--- config.mk ---
export PLATFORM = asap7
export DESIGN_NAME = data_mem_arbiter
export DESIGN_NICKNAME = d
export VERILOG_FILES = /design/src/rtl/data_mem_arbiter.sv
export SDC_FILE = /design/constraint.sdc
export NUM_CORES = 1
export LEC_CHECK = 0
export BUFFER_PORTS_ARGS = -buffer_cell BUFx2_ASAP7_75t_R
export CAP_MARGIN = 10
export CORE_MARGIN = 3
export CORE_UTILIZATION = 42
export CORNER = WC
export DETAILED_ROUTE_END_ITERATION = 10
export MAX_ROUTING_LAYER = M5
export PLACE_DENSITY = 0.76
export SETUP_SLACK_MARGIN = 20.0
export SYNTH_ARGS = -nofsm -noshare
export SYNTH_HDL_FRONTEND = slang
export SYNTH_SLANG_ARGS = --single-unit
--- constraint.sdc ---
# times in ps, capacitances in fF
create_clock -name clk -period 529 [get_ports clk]
set_input_delay 79.35 -clock clk [delete_from_list [all_inputs] [get_ports clk]]
set_output_delay 79.35 -clock clk [all_outputs]
set_load 5 [all_outputs]
--- src/rtl/data_mem_arbiter.sv ---
// data_mem_arbiter: round-robin arbiter giving two requesters shared access to one data memory
// Ports: clk, rst_n (async active-low); per requester req/we/addr/wdata in and gnt/rvalid/rdata out;
//        err flags an out-of-range address; mem_addr/mem_data_in/mem_we drive the memory,
//        mem_data_out returns its registered read data.
module data_mem_arbiter #(
  parameter int SIZE     = 32,
  parameter int MEM_SIZE = 1024
) (
  input  logic            clk,
  input  logic            rst_n,
  input  logic            req0,
  input  logic            req1,
  input  logic            we0,
  input  logic            we1,
  input  logic [SIZE-1:0] addr0,
  input  logic [SIZE-1:0] addr1,
  input  logic [SIZE-1:0] wdata0,
  input  logic [SIZE-1:0] wdata1,
  output logic            gnt0,
  output logic            gnt1,
  output logic            rvalid0,
  output logic            rvalid1,
  output logic [SIZE-1:0] rdata0,
  output logic [SIZE-1:0] rdata1,
  output logic            err,
  output logic [SIZE-1:0] mem_addr,
  output logic [SIZE-1:0] mem_data_in,
  output logic            mem_we,
  input  logic [SIZE-1:0] mem_data_out
);
  // one extra bit so the limit itself is representable when MEM_SIZE == 2**SIZE
  localparam logic [SIZE:0] LIMIT = (SIZE+1)'(MEM_SIZE);
  typedef enum logic [1:0] {IDLE, ISSUE, RESP} state_t;
  state_t          r_state, w_next;
  logic            r_last, r_sel, r_we, r_err;
  logic            w_pick1, w_take, w_we, w_oor, w_resp;
  logic [SIZE-1:0] w_addr, w_wdata;
  // r_last = 1 means requester 1 was served last, so requester 0 wins a tie
  assign w_pick1 = req1 & (~req0 | ~r_last);
  assign w_take  = (r_state == IDLE) & (req0 | req1);
  assign w_we    = w_pick1 ? we1 : we0;
  assign w_addr  = w_pick1 ? addr1 : addr0;
  assign w_wdata = w_pick1 ? wdata1 : wdata0;
  assign w_oor   = {1'b0, w_addr} >= LIMIT;
  always_ff @(posedge clk or negedge rst_n) begin
    if (!rst_n) r_state <= IDLE;
    else        r_state <= w_next;
  end
  always_comb begin
    w_next = r_state == IDLE  ? (w_take ? ISSUE : IDLE) :
             r_state == ISSUE ? (r_we ? IDLE : RESP) : IDLE;
  end
  // the transaction is captured only on the IDLE sampling edge; later request changes are ignored
  always_ff @(posedge clk or negedge rst_n) begin
    if (!rst_n) begin
      r_last      <= 1'b1;
      r_sel       <= 1'b0;
      r_we        <= 1'b0;
      r_err       <= 1'b0;
      mem_we      <= 1'b0;
      mem_addr    <= '0;
      mem_data_in <= '0;
    end else if (w_take) begin
      r_last      <= w_pick1;
      r_sel       <= w_pick1;
      r_we        <= w_we;
      r_err       <= w_oor;
      mem_we      <= w_we & ~w_oor;
      mem_addr    <= w_addr;
      mem_data_in <= w_wdata;
    end else begin
      mem_we      <= 1'b0;
    end
  end
  always_comb begin
    w_resp  = r_state == RESP;
    gnt0    = (r_state == ISSUE) & ~r_sel;
    gnt1    = (r_state == ISSUE) & r_sel;
    err     = (r_state == ISSUE) & r_err;
    rvalid0 = w_resp & ~r_sel;
    rvalid1 = w_resp & r_sel;
    rdata0  = (w_resp & ~r_sel & ~r_err) ? mem_data_out : '0;
    rdata1  = (w_resp & r_sel & ~r_err) ? mem_data_out : '0;
  end
endmodule

### Word level (Yosys, flattened, before mapping)

Index checks and enable logic that the tools add are counted.

| storage, ports and cells | value |
|---|---|
| logic and storage cells | 39 |
| register bits after elaboration | 71 |
| input port bits | 166 |
| output and inout port bits | 134 |

| operators by class | value |
|---|---|
| $lt $le $gt $ge | 1 |
| reductions and logical operators | 1 |
| muxes and demuxes | 10 |
| bitwise logic cells | 17 |
| eq/ne operators | 2 |

Operator list:

| kind | count |
|---|---|
| $mux 32 | 4 |
| $ge 32x11->1 const B | 1 |
| $and 1x1->1 | 10 |
| $mux 2 | 3 |
| $not 1->1 | 5 |
| $mux 1 | 3 |
| $eq 2x1->1 const B | 1 |
| $eq 2x2->1 const B | 1 |
| $logic_not 2->1 | 1 |
| $or 1x1->1 | 2 |

### Depth between registers and ports, before layout

Gate-level depths: netlist of the first run.

| depth | value |
|---|---|
| depth after elaboration | 8 |
| gate-level depth with buffers | 7 |
| mapped depth without buffers | 5 |

### Worst setup path before layout of the first run

OpenSTA, ideal clock, no wires.

| timing | value |
|---|---|
| kind | register to output |
| start | register r_state[1] |
| end | output rdata0[22] |
| path slack | 105.9 ps |
| cell stages (with the launch flop) | 5 |
| arrival | 343.8 ps |
| data required time | 449.6 ps |
| path buffers | 1 |
| cell sequence | DFFASRHQNx1 > INVx1 > AND3x1 > BUFx2 > AND3x1 |

| on the way | value |
|---|---|
| cells in the longest elaborated chain, start to end | 4 |

Ends and longest elaborated chain:

| element | line | text |
|---|---|---|
| from (decl) | 34 | `state_t r_state, w_next;` |
| from (signal assigned) | 47 | `else r_state <= w_next;` |
| $eq 2x2->1 | 76 | `w_resp = r_state == RESP;` |
| $and 1x1->1 | -- |  |
| via rvalid0 | 21 | `output logic rvalid0,` |
| $and 1x1->1 | 82 | `rdata0 = (w_resp & ~r_sel & ~r_err) ? mem_data_out : '0;` |
| $mux 32 | 82 |  |
| to (decl) | 23 | `output logic [SIZE-1:0] rdata0,` |

The timed path passes the listed nets, and every way through them passes these cells.

### Worst setup path in the final report of the first run

| timing | value |
|---|---|
| start | register r_err |
| end | output rdata0[30] |

| on the way | value |
|---|---|
| cells in the longest elaborated chain, start to end | 3 |

Ends and longest elaborated chain:

| element | line | text |
|---|---|---|
| from (decl) | 35 | `logic r_last, r_sel, r_we, r_err;` |
| from (signal assigned) | 67 | `r_err <= w_oor;` |
| $not 1->1 | 82 |  |
| $and 1x1->1 | 82 |  |
| $mux 32 | 82 |  |

No other way between the ends.

==> key figures, run 1 <==
Flow run
  – Number of max-cap violations: 0

STA
  – Fin crit share: 93.2%
  – Max Slew Vio Count: 0
  – Final setup viols: 0
  – Fin crit period: 493 ps
  – Final Hold Viols: 0
  – Least-Margin Pin Slew: 232 ps
  – Hold slack final: 15.6 ps
  – Final worst slack: 36.1 ps
  – RSZ-0062 raised after global routing: no
  – Clock Skew: 5.72 ps
  – TNS Setup: 0 ps
  – Achievable clock frequency: 2030 MHz
  – Slew HR: 27.6%

Power and ir drop
  – Cell Pwr Density: 8700 nW/um^2
  – VDD IR max: 3170 uV
  – Static Leak: 1000 nW

Logic synthesis
  – Synthesis-stage register bit count: 71
  – Top cell type's share of synthesized area: 40.6%
  – Synth top area cells: DFFASRHQNx1, AND3x1, AOI21x1, INVx1, OA211x2
  – Sequential area share after synthesis: 40.6%
  – Avg Inst Size Synth: 0.122 um^2
  – Gate Count Post-Synth: 544
  – Yosys top cell by area: DFFASRHQNx1
  – Number of synthesis warnings: 1
  – Yosys cell types: 21
  – Cell Area, Synth: 66.3 um^2

Die
  – Row count: 45
  – Initial Utilization: 43.6%
  – DIE HEIGHT: 18.6 um
  – CORE AREA: 152 um^2
  – Chip width: 18.6 um
  – I/O Pins: 300
  – Die ar.: 345 um^2

Drt
  – Final ANT Viol Nets: 0
  – Drt first pass iters: 4
  – Number of DRC markers in iteration 0: 94
  – Total wire length: 2460 um
  – Via count: 6206
  – Drt drc: 0
  – WL M4: 452 um
  – Wl on M2: 809 um
  – M3 Wirelength: 970 um
  – DR vias/cell: 6.26
  – Drt wl/cell: 2.49 um

Clocking
  – CTS Sinks: 71
  – Clk Latency, worst-skew pair: 92 ps
  – TritonCTS clock tree: built
  – Reg clk slew, reported paths: 35 ps
  – Root Driver: BUFx4
  – Hold-fix buffers, CTS: 0
  – H-tree lvl count: 3
  – Max clock buf depth: 2
  – CTS Buf Count: 9

Placed design
  – HPWL Detailed: 2070 um
  – Place WS: 91.8 ps
  – PortBufs: 299
  – Final GP Congestion: 0.629

Global routing
  – Global Route Usage Sum: 10.9%
  – Gr ovfl total: 0
  – First-pass GRT wire length: 3540 um
  – Pin count of the biggest net entering global routing: 66
  – Vias in the first global route: 5812

Finish
  – Commonest non-fill, non-tap cells in the layout: BUFx2, INVx1, AND3x1, DFFASRHQNx1, TIEHIx1
  – Post-layout nets: 1062
  – N_diodes: 0
  – Share of cells above drive strength 1: 49.3%
  – Commonest non-fill, non-tap cell in the layout: BUFx2
  – Area growth syn-to-layout: 41.1%
  – Final Util: 61.5%
  – Fill cells: 914

Worst setup path
  – CP Class: register to output port
  – Worst-path fanout max: 64
  – Reg-to-reg startpoint: r_state[1]$_DFF_PN0_
  – End of the worst register-to-register path: mem_addr[9]$_DFFE_PN0P_
  – Setup crit start kind: register
  – Data arrival, critical path: 414 ps
  – FF-to-FF setup slack: 99 ps
  – Critical Path RT: 450 ps
  – Worst R2R Path Depth: 7
  – CP endpoint kind: output port

Status
  – Status: finished, final reports clean

Min path
  – Worst hold path class: input port to async pin
## area by class of cell
type	count	area, um^2	share of cell area (%)
Timing Repair Buffer	313	23.4	25.0
Multi-Input combinational cell	316	31.0	33.1
Clock buffer	11	1.17	1.25
Sequential cell	71	26.9	28.8
Inverter	114	5.02	5.36
Clock inverter	5	0.394	0.421
Tap cell	90	2.62	2.80
Tie cell	71	3.11	3.32
## Yosys cell counts (all sizes together)
master	n
AND2	42
AND3	72
AO21	4
AO32	1
AOI21	43
AOI22	2
BUF	42
DFFASRHQN	71
INV	114
NAND2	44
OA21	24
OA211	42
OAI21	2
OR2	4
OR3	24
OR4	12
TIEHI	1
## metrics by stage
step / area, um^2 / std cells / total power [mW]
4_1_cts: 93.3 / 990 / 0.821
6_report: 93.6 / 991 / 0.814
2_1_floorplan: 69.4 / 614 / 0.621
3_3_place_gp: 91.7 / 974 / 0.737
5_1_grt: 93.6 / 991 / 0.850
3_5_place_dp: 91.7 / 974 / 0.741
## sequential cells by signal, summed over array words and instances (netlist names)
signal,cells
r_last,1
mem_data_in,32
r_state,2
mem_we,1
r_err,1
r_sel,1
mem_addr,32
r_we,1
## worst max path at each step
stage,from,to,slack (ps),depth (start not counted)
2_1_floorplan,r_state[1]$_DFF_PN0_,rdata0[22],106,4
3_3_place_gp,r_sel$_DFFE_PN0P_,rdata1[19],98,5
3_5_place_dp,r_sel$_DFFE_PN0P_,rdata1[21],92,5
4_1_cts,r_state[1]$_DFF_PN0_,rdata0[8],15,5
5_1_grt,r_err$_DFFE_PN0P_,rdata0[28],21,3
6_report,r_err$_DFFE_PN0P_,rdata0[30],36,3
## critical path, stage by stage (launching register included)
cell and delay, ps:
DFFASRHQNx1 109, BUFx5 90, AND3x1 60, BUFx2 45
## where the power goes
group	switching [mW]	internal, mW	leakage, nW
Sequential	0.0389	0.224	184
Combinational	0.285	0.186	795
Clock	0.0458	0.0338	25.1
## logic make-up (layout without fill, tap and decap cells)
group / after synthesis / after routing / share of synthesized area (%)
AND/OR/NAND/NOR: 198 / 198 / 26.5
buffers and inverters: 156 / 443 / 12.8
AO/OA/AOI/OAI: 118 / 118 / 20.1
flip-flops: 71 / 71 / 40.6
other: 1 / 71 / 0.0659
## per-layer routing
layer	vias to the layer above	global-route usage [%]	part of all wire [%]
M1	2395	-	-
M2	3153	15.7	33
M3	499	14.1	39
M4	159	7.60	18
M5	0	4.38	9.4
M6	0	-	0
M7	-	-	0
## repair_timing
action / CTS / global route
setup endpoints to repair: 23 / 54
gates resized for setup: 2 / 6
setup buffers: 0 / 1
Note: power is estimated with default switching activity, not from simulation.
==> run 2: changes to the inputs <==
--- a/config.mk
+++ b/config.mk
@@ -11,6 +11,7 @@
 export CORE_UTILIZATION = 42
 export CORNER = WC
 export DETAILED_ROUTE_END_ITERATION = 10
+export GPL_TIMING_DRIVEN = 0
 export MAX_ROUTING_LAYER = M5
 export PLACE_DENSITY = 0.76
 export SETUP_SLACK_MARGIN = 20.0
==> run 2 against run 1 <==
  * Clock skew decreased by 0.70 ps
  * Register-to-register slack improved by 8 ps
  * Flip-flop and latch count unchanged
  * Sequential share of layout area decreased by 0.89 points
  * Setup slack improved by 1.2 ps
  * Non-clock buffer count increased by 33
  * Die area unchanged
  * Routed wire length increased by 3.4%
  * First-iteration DRC count increased by 52%
  * Sequential power about the same
  * Largest cell class unchanged
  * Highest routed layer unchanged
==> key figures, run 2 (same netlist as run 1, synthesis figures left out) <==
Status
  – Status: finished, final reports clean

Global routing
  – Vias in the first global route: 6039
  – Pin count of the biggest net entering global routing: 29
  – GR Util M4: 7.33%
  – GR peak layer: M2
  – First-pass GRT wire length: 3610 um
  – M3 Use GR: 14.4%
  – Global Route Usage Sum: 11.2%
  – Gr ovfl total: 0
  – GR Layer Usage M2: 16.5%

STA
  – Achievable clock frequency: 2030 MHz
  – Final Hold Viols: 0
  – Clock Skew: 5.03 ps
  – Hold slack final: 10.2 ps
  – Least-Margin Pin Slew: 107 ps
  – Fin crit period: 492 ps
  – Max Slew Vio Count: 0
  – Final setup viols: 0
  – TNS Setup: 0 ps
  – Final worst slack: 37.3 ps
  – Slew HR: 66.5%
  – Fin crit share: 93.0%
  – RSZ-0062 raised after global routing: no

Flow run
  – Number of max-cap violations: 0

Clocking
  – CTS Sinks: 71
  – H-tree lvl count: 3
  – Root Driver: BUFx4
  – Clk Latency, worst-skew pair: 91 ps
  – CTS Buf Count: 9
  – Max clock buf depth: 2
  – TritonCTS clock tree: built
  – Reg clk slew, reported paths: 36 ps

Finish
  – N_diodes: 0
  – Commonest non-fill, non-tap cells in the layout: BUFx2, INVx1, DFFASRHQNx1, TIEHIx1, AND3x1
  – Final Util: 63.4%
  – Largest registers: mem_addr: 32 flops, mem_data_in: 32 flops, r_state: 2 flops
  – Fill cells: 924
  – Post-route insts no fill: 1024
  – Share of cells above drive strength 1: 51.1%
  – Area growth syn-to-layout: 45.6%
  – Design area: 96.6 um^2
  – Post-layout nets: 1095
  – Commonest non-fill, non-tap cell in the layout: BUFx2

Placed design
  – HPWL Detailed: 2210 um
  – PortBufs: 299
  – Placed inst area: 94.5 um^2
  – Place WS: 85.3 ps
  – Placed Instances: 1005
  – Final GP Congestion: 0.634

Worst setup path
  – CP endpoint kind: output port
  – CP delay by family, top: buffers and inverters
  – Bufs and invs on worst path: 3
  – Data arrival, critical path: 412 ps
  – Slowest cell on crit path: DFFASRHQNx1
  – CP Class: register to output port
  – Worst-path fanout max: 10
  – Critical Path RT: 450 ps
  – Setup crit start kind: register
  – Max incr delay on CP: 97 ps
  – Cells along the critical path: INVx1 > AND3x2 > BUFx3 > AND3x1 > BUFx2

Drt
  – Drt wl/cell: 2.49 um
  – Drt drc: 0
  – DR vias/cell: 6.25
  – Drt first pass iters: 4
  – Number of DRC markers in iteration 0: 143
  – Via count: 6401
  – Total wire length: 2550 um
  – Final ANT Viol Nets: 0

Power and ir drop
  – Clock Power Share: 10.3%
  – Seq pwr share: 31.2%
  – Total power: 842 uW
  – Static Leak: 1060 nW
  – Cell Pwr Density: 8720 nW/um^2
  – Part of the power in combinational logic: 58.5%
  – Net Sw Power: 375 uW
  – Sw frac: 44.5%
  – Int Pwr: 466 uW
  – VDD IR max: 2510 uV

Die
  – Row count: 45
  – Initial Utilization: 43.6%
  – I/O Pins: 300
  – Chip width: 18.6 um
  – DIE HEIGHT: 18.6 um
  – CORE AREA: 152 um^2
  – Die ar.: 345 um^2

Min path
  – Worst hold path class: input port to async pin
-- run 2: layout make-up --
class | instances | area (um^2) | share of cell area [%]
Tap cell | 90 | 2.62 | 2.72
Clock inverter | 4 | 0.335 | 0.347
Clock buffer | 12 | 1.44 | 1.49
Timing Repair Buffer | 304 | 22.7 | 23.5
Tie cell | 71 | 3.11 | 3.22
Inverter | 114 | 5.00 | 5.18
Buffer | 42 | 3.54 | 3.67
Sequential cell | 71 | 26.9 | 27.9
Multi-Input combinational cell | 316 | 30.9 | 32.0
-- run 2: per-layer routing --
| layer | share of wire (%) | wire length, um |
|---|---|---|
| M7 | 0 | 0 |
| M6 | 0 | 0 |
| M5 | 9.4 | 240 |
| M4 | 19 | 478 |
| M3 | 40 | 1010 |
| M2 | 32 | 821 |
-- run 2: timing repair --
item,in CTS,in global routing
hold endpoints to repair,16,0
setup endpoints to repair,60,58
hold buffers,1,0
gates resized for setup,6,2
setup buffers,1,1
-- run 2: worst paths after layout --
path	endpoint	slack (ps)	cells after the start	start
min reg2reg	mem_data_in[9]$_DFFE_PN0P_	83	1	mem_data_in[9]$_DFFE_PN0P_
max reg2reg	mem_data_in[12]$_DFFE_PN0P_	107	8	r_state[1]$_DFF_PN0_
max	rdata1[9]	37	5	r_sel$_DFFE_PN0P_
max in group asynchronous	r_last$_DFFE_PN1P_	401	3	rst_n
min	mem_addr[25]$_DFFE_PN0P_	10	2	rst_n
min in group clk	r_last$_DFFE_PN1P_	30	3	req0
-- run 2: power by group through the flow --
stage | combinational, mW | clock (mW) | sequential (mW)
floorplan | 0.360 | 0 | 0.262
global placement | 0.490 | 0 | 0.267
detailed placement | 0.494 | 0 | 0.267
CTS | 0.497 | 0.0880 | 0.263
global route | 0.517 | 0.0920 | 0.266
finish | 0.493 | 0.0867 | 0.262
==> run 3: changes to the inputs <==
--- a/config.mk
+++ b/config.mk
@@ -8,12 +8,13 @@
 export BUFFER_PORTS_ARGS = -buffer_cell BUFx2_ASAP7_75t_R
 export CAP_MARGIN = 10
 export CORE_MARGIN = 3
-export CORE_UTILIZATION = 42
+export CORE_UTILIZATION = 46
 export CORNER = WC
+export CTS_CLUSTER_SIZE = 30
 export DETAILED_ROUTE_END_ITERATION = 10
 export GPL_TIMING_DRIVEN = 0
 export MAX_ROUTING_LAYER = M5
-export PLACE_DENSITY = 0.76
+export PLACE_DENSITY = 0.82
 export SETUP_SLACK_MARGIN = 20.0
 export SYNTH_ARGS = -nofsm -noshare
 export SYNTH_HDL_FRONTEND = slang
==> run 3 against run 2 <==
  * Critical path depth is the same
  * Sequential power is essentially flat
  * Fmax is essentially flat
  * Sequential share of layout area is essentially flat
  * Largest power group unchanged
  * Flip-flop and latch count is the same
==> key figures, run 3 (same netlist as run 1, synthesis figures left out) <==
Placed design
  – Final GP Congestion: 0.611
  – HPWL Detailed: 2200 um
  – PortBufs: 299

Worst setup path
  – Setup crit end: rdata1[23]
  – Worst R2R Path Depth: 8
  – Data arrival, critical path: 413 ps
  – CP Class: register to output port
  – FF-to-FF setup slack: 112 ps
  – CP endpoint kind: output port
  – Critical Path RT: 450 ps
  – Worst-path fanout max: 10
  – CP startpoint: r_sel$_DFFE_PN0P_
  – Reg-to-reg startpoint: r_state[1]$_DFF_PN0_
  – Setup crit start kind: register
  – End of the worst register-to-register path: mem_addr[2]$_DFFE_PN0P_

Clocking
  – Clk Latency, worst-skew pair: 92 ps
  – Max clock buf depth: 2
  – TritonCTS clock tree: built
  – CTS Sinks: 71
  – CTS Buf Count: 9
  – Reg clk slew, reported paths: 35 ps
  – Root Driver: BUFx4
  – H-tree lvl count: 3

Drt
  – DR vias/cell: 6.33
  – Drt first pass iters: 4
  – Total wire length: 2550 um
  – DR top layer: M5
  – M3 Wirelength: 1010 um
  – Drt wl/cell: 2.49 um
  – Drt drc: 0
  – Via count: 6471
  – Number of DRC markers in iteration 0: 132
  – Wl on M2: 827 um
  – Final ANT Viol Nets: 0
  – WL M4: 473 um

STA
  – Final setup viols: 0
  – Final Hold Viols: 0
  – RSZ-0062 raised after global routing: no
  – Achievable clock frequency: 2030 MHz
  – Fin crit share: 93.0%
  – TNS Setup: 0 ps
  – Max Slew Vio Count: 0
  – Fin crit period: 492 ps
  – Least-Margin Pin Slew: 91.6 ps
  – Slew HR: 71.4%
  – Clock Skew: 5.70 ps

Global routing
  – First-pass GRT wire length: 3590 um
  – Global Route Usage Sum: 11.9%
  – Pin count of the biggest net entering global routing: 29
  – Vias in the first global route: 5943
  – Gr ovfl total: 0

Die
  – I/O Pins: 300
  – DIE HEIGHT: 18.0 um
  – Die ar.: 324 um^2
  – Chip width: 18.0 um
  – CORE AREA: 139 um^2
  – Row count: 43
  – Initial Utilization: 47.9%

Power and ir drop
  – Static Leak: 1060 nW
  – Total power: 843 uW
  – Cell Pwr Density: 8710 nW/um^2
  – VDD IR max: 4150 uV

Finish
  – Area growth syn-to-layout: 45.9%
  – Commonest non-fill, non-tap cell in the layout: BUFx2
  – Fill cells: 808
  – Commonest non-fill, non-tap cells in the layout: BUFx2, INVx1, DFFASRHQNx1, TIEHIx1, AND3x1
  – N_diodes: 0
  – Largest registers: mem_addr: 32 flops, mem_data_in: 32 flops, r_state: 2 flops
  – Share of cells above drive strength 1: 51.2%
  – Post-layout nets: 1097

Status
  – Status: finished, final reports clean

Flow run
  – Number of max-cap violations: 0

Min path
  – Worst hold path class: input port to async pin
==> run 3: cell types whose count changed in the layout (fill, tap and decap cells not counted), sizes merged <==
cell	delta
BUF	+4
INV	-2
==> run 3: layout make-up <==
type	count	area (um^2)	share of cell area (%)
multi-input cells	316	30.9	32.0
well taps	86	2.51	2.59
clock inverters	2	0.160	0.166
repair buffers	306	23.0	23.8
clock buffers	14	1.59	1.64
inverters	114	5.00	5.17
flip-flops and latches	71	26.9	27.8
plain buffers	42	3.54	3.66
tie cells	71	3.11	3.21
==> run 3: metal layers <==
metal	vias to the layer above	global-route usage (%)
M2	3279	17.6
M3	555	15.5
M1	2465	-
M4	172	7.36
M6	0	-
M7	-	-
M5	0	4.96
==> run 3: report_power, final <==
group / switching, mW / internal, mW
registers: 0.0389 / 0.224
logic: 0.292 / 0.201
clock network: 0.0429 / 0.0429
total: 0.374 / 0.468
==> run 3: worst min-delay path by stage <==
stage | start | endpoint | slack [ps] | cells past startpoint
2_1_floorplan | rst_n | r_last$_DFFE_PN1P_ | 37 | 0
3_3_place_gp | mem_addr[5]$_DFFE_PN0P_ | mem_addr[5]$_DFFE_PN0P_ | 83 | 1
3_5_place_dp | rst_n | mem_addr[16]$_DFFE_PN0P_ | 76 | 1
4_1_cts | req0 | r_last$_DFFE_PN1P_ | 27 | 3
5_1_grt | rst_n | mem_addr[18]$_DFFE_PN0P_ | 22 | 3
6_report | rst_n | mem_addr[18]$_DFFE_PN0P_ | 30 | 3
==> run 3: what timing repair did <==
action | CTS | global route
setup buffers | 1 | 1
hold endpoints to repair | 3 | 0
endpoints found under the setup margin | 60 | 58
gates resized for setup | 1 | 7
hold buffers | 2 | 0
==> run 3: critical path, cell delays in order (launching register included) <==
cell and delay (ps):
DFFASRHQNx1 97, INVx1 30, AND3x2 60, BUFx3 46, AND3x1 42, BUFx2 45
==> run 3: stage by stage <==
step                      utilization [%]  setup slack [ps]  hold slack, ps  cells  cell area [um^2]
final                                69.8              37.1            30.5   1022              96.7
after global routing                 69.8              22.3            22.3   1022              96.7
after CTS                            69.7              11.5            26.9   1021              96.6
after detailed placement             68.3              86.3            76.0   1002              94.6
after global placement               67.6              86.0            83.2    999              93.7
after floorplan                         -               106            36.5    614              69.4
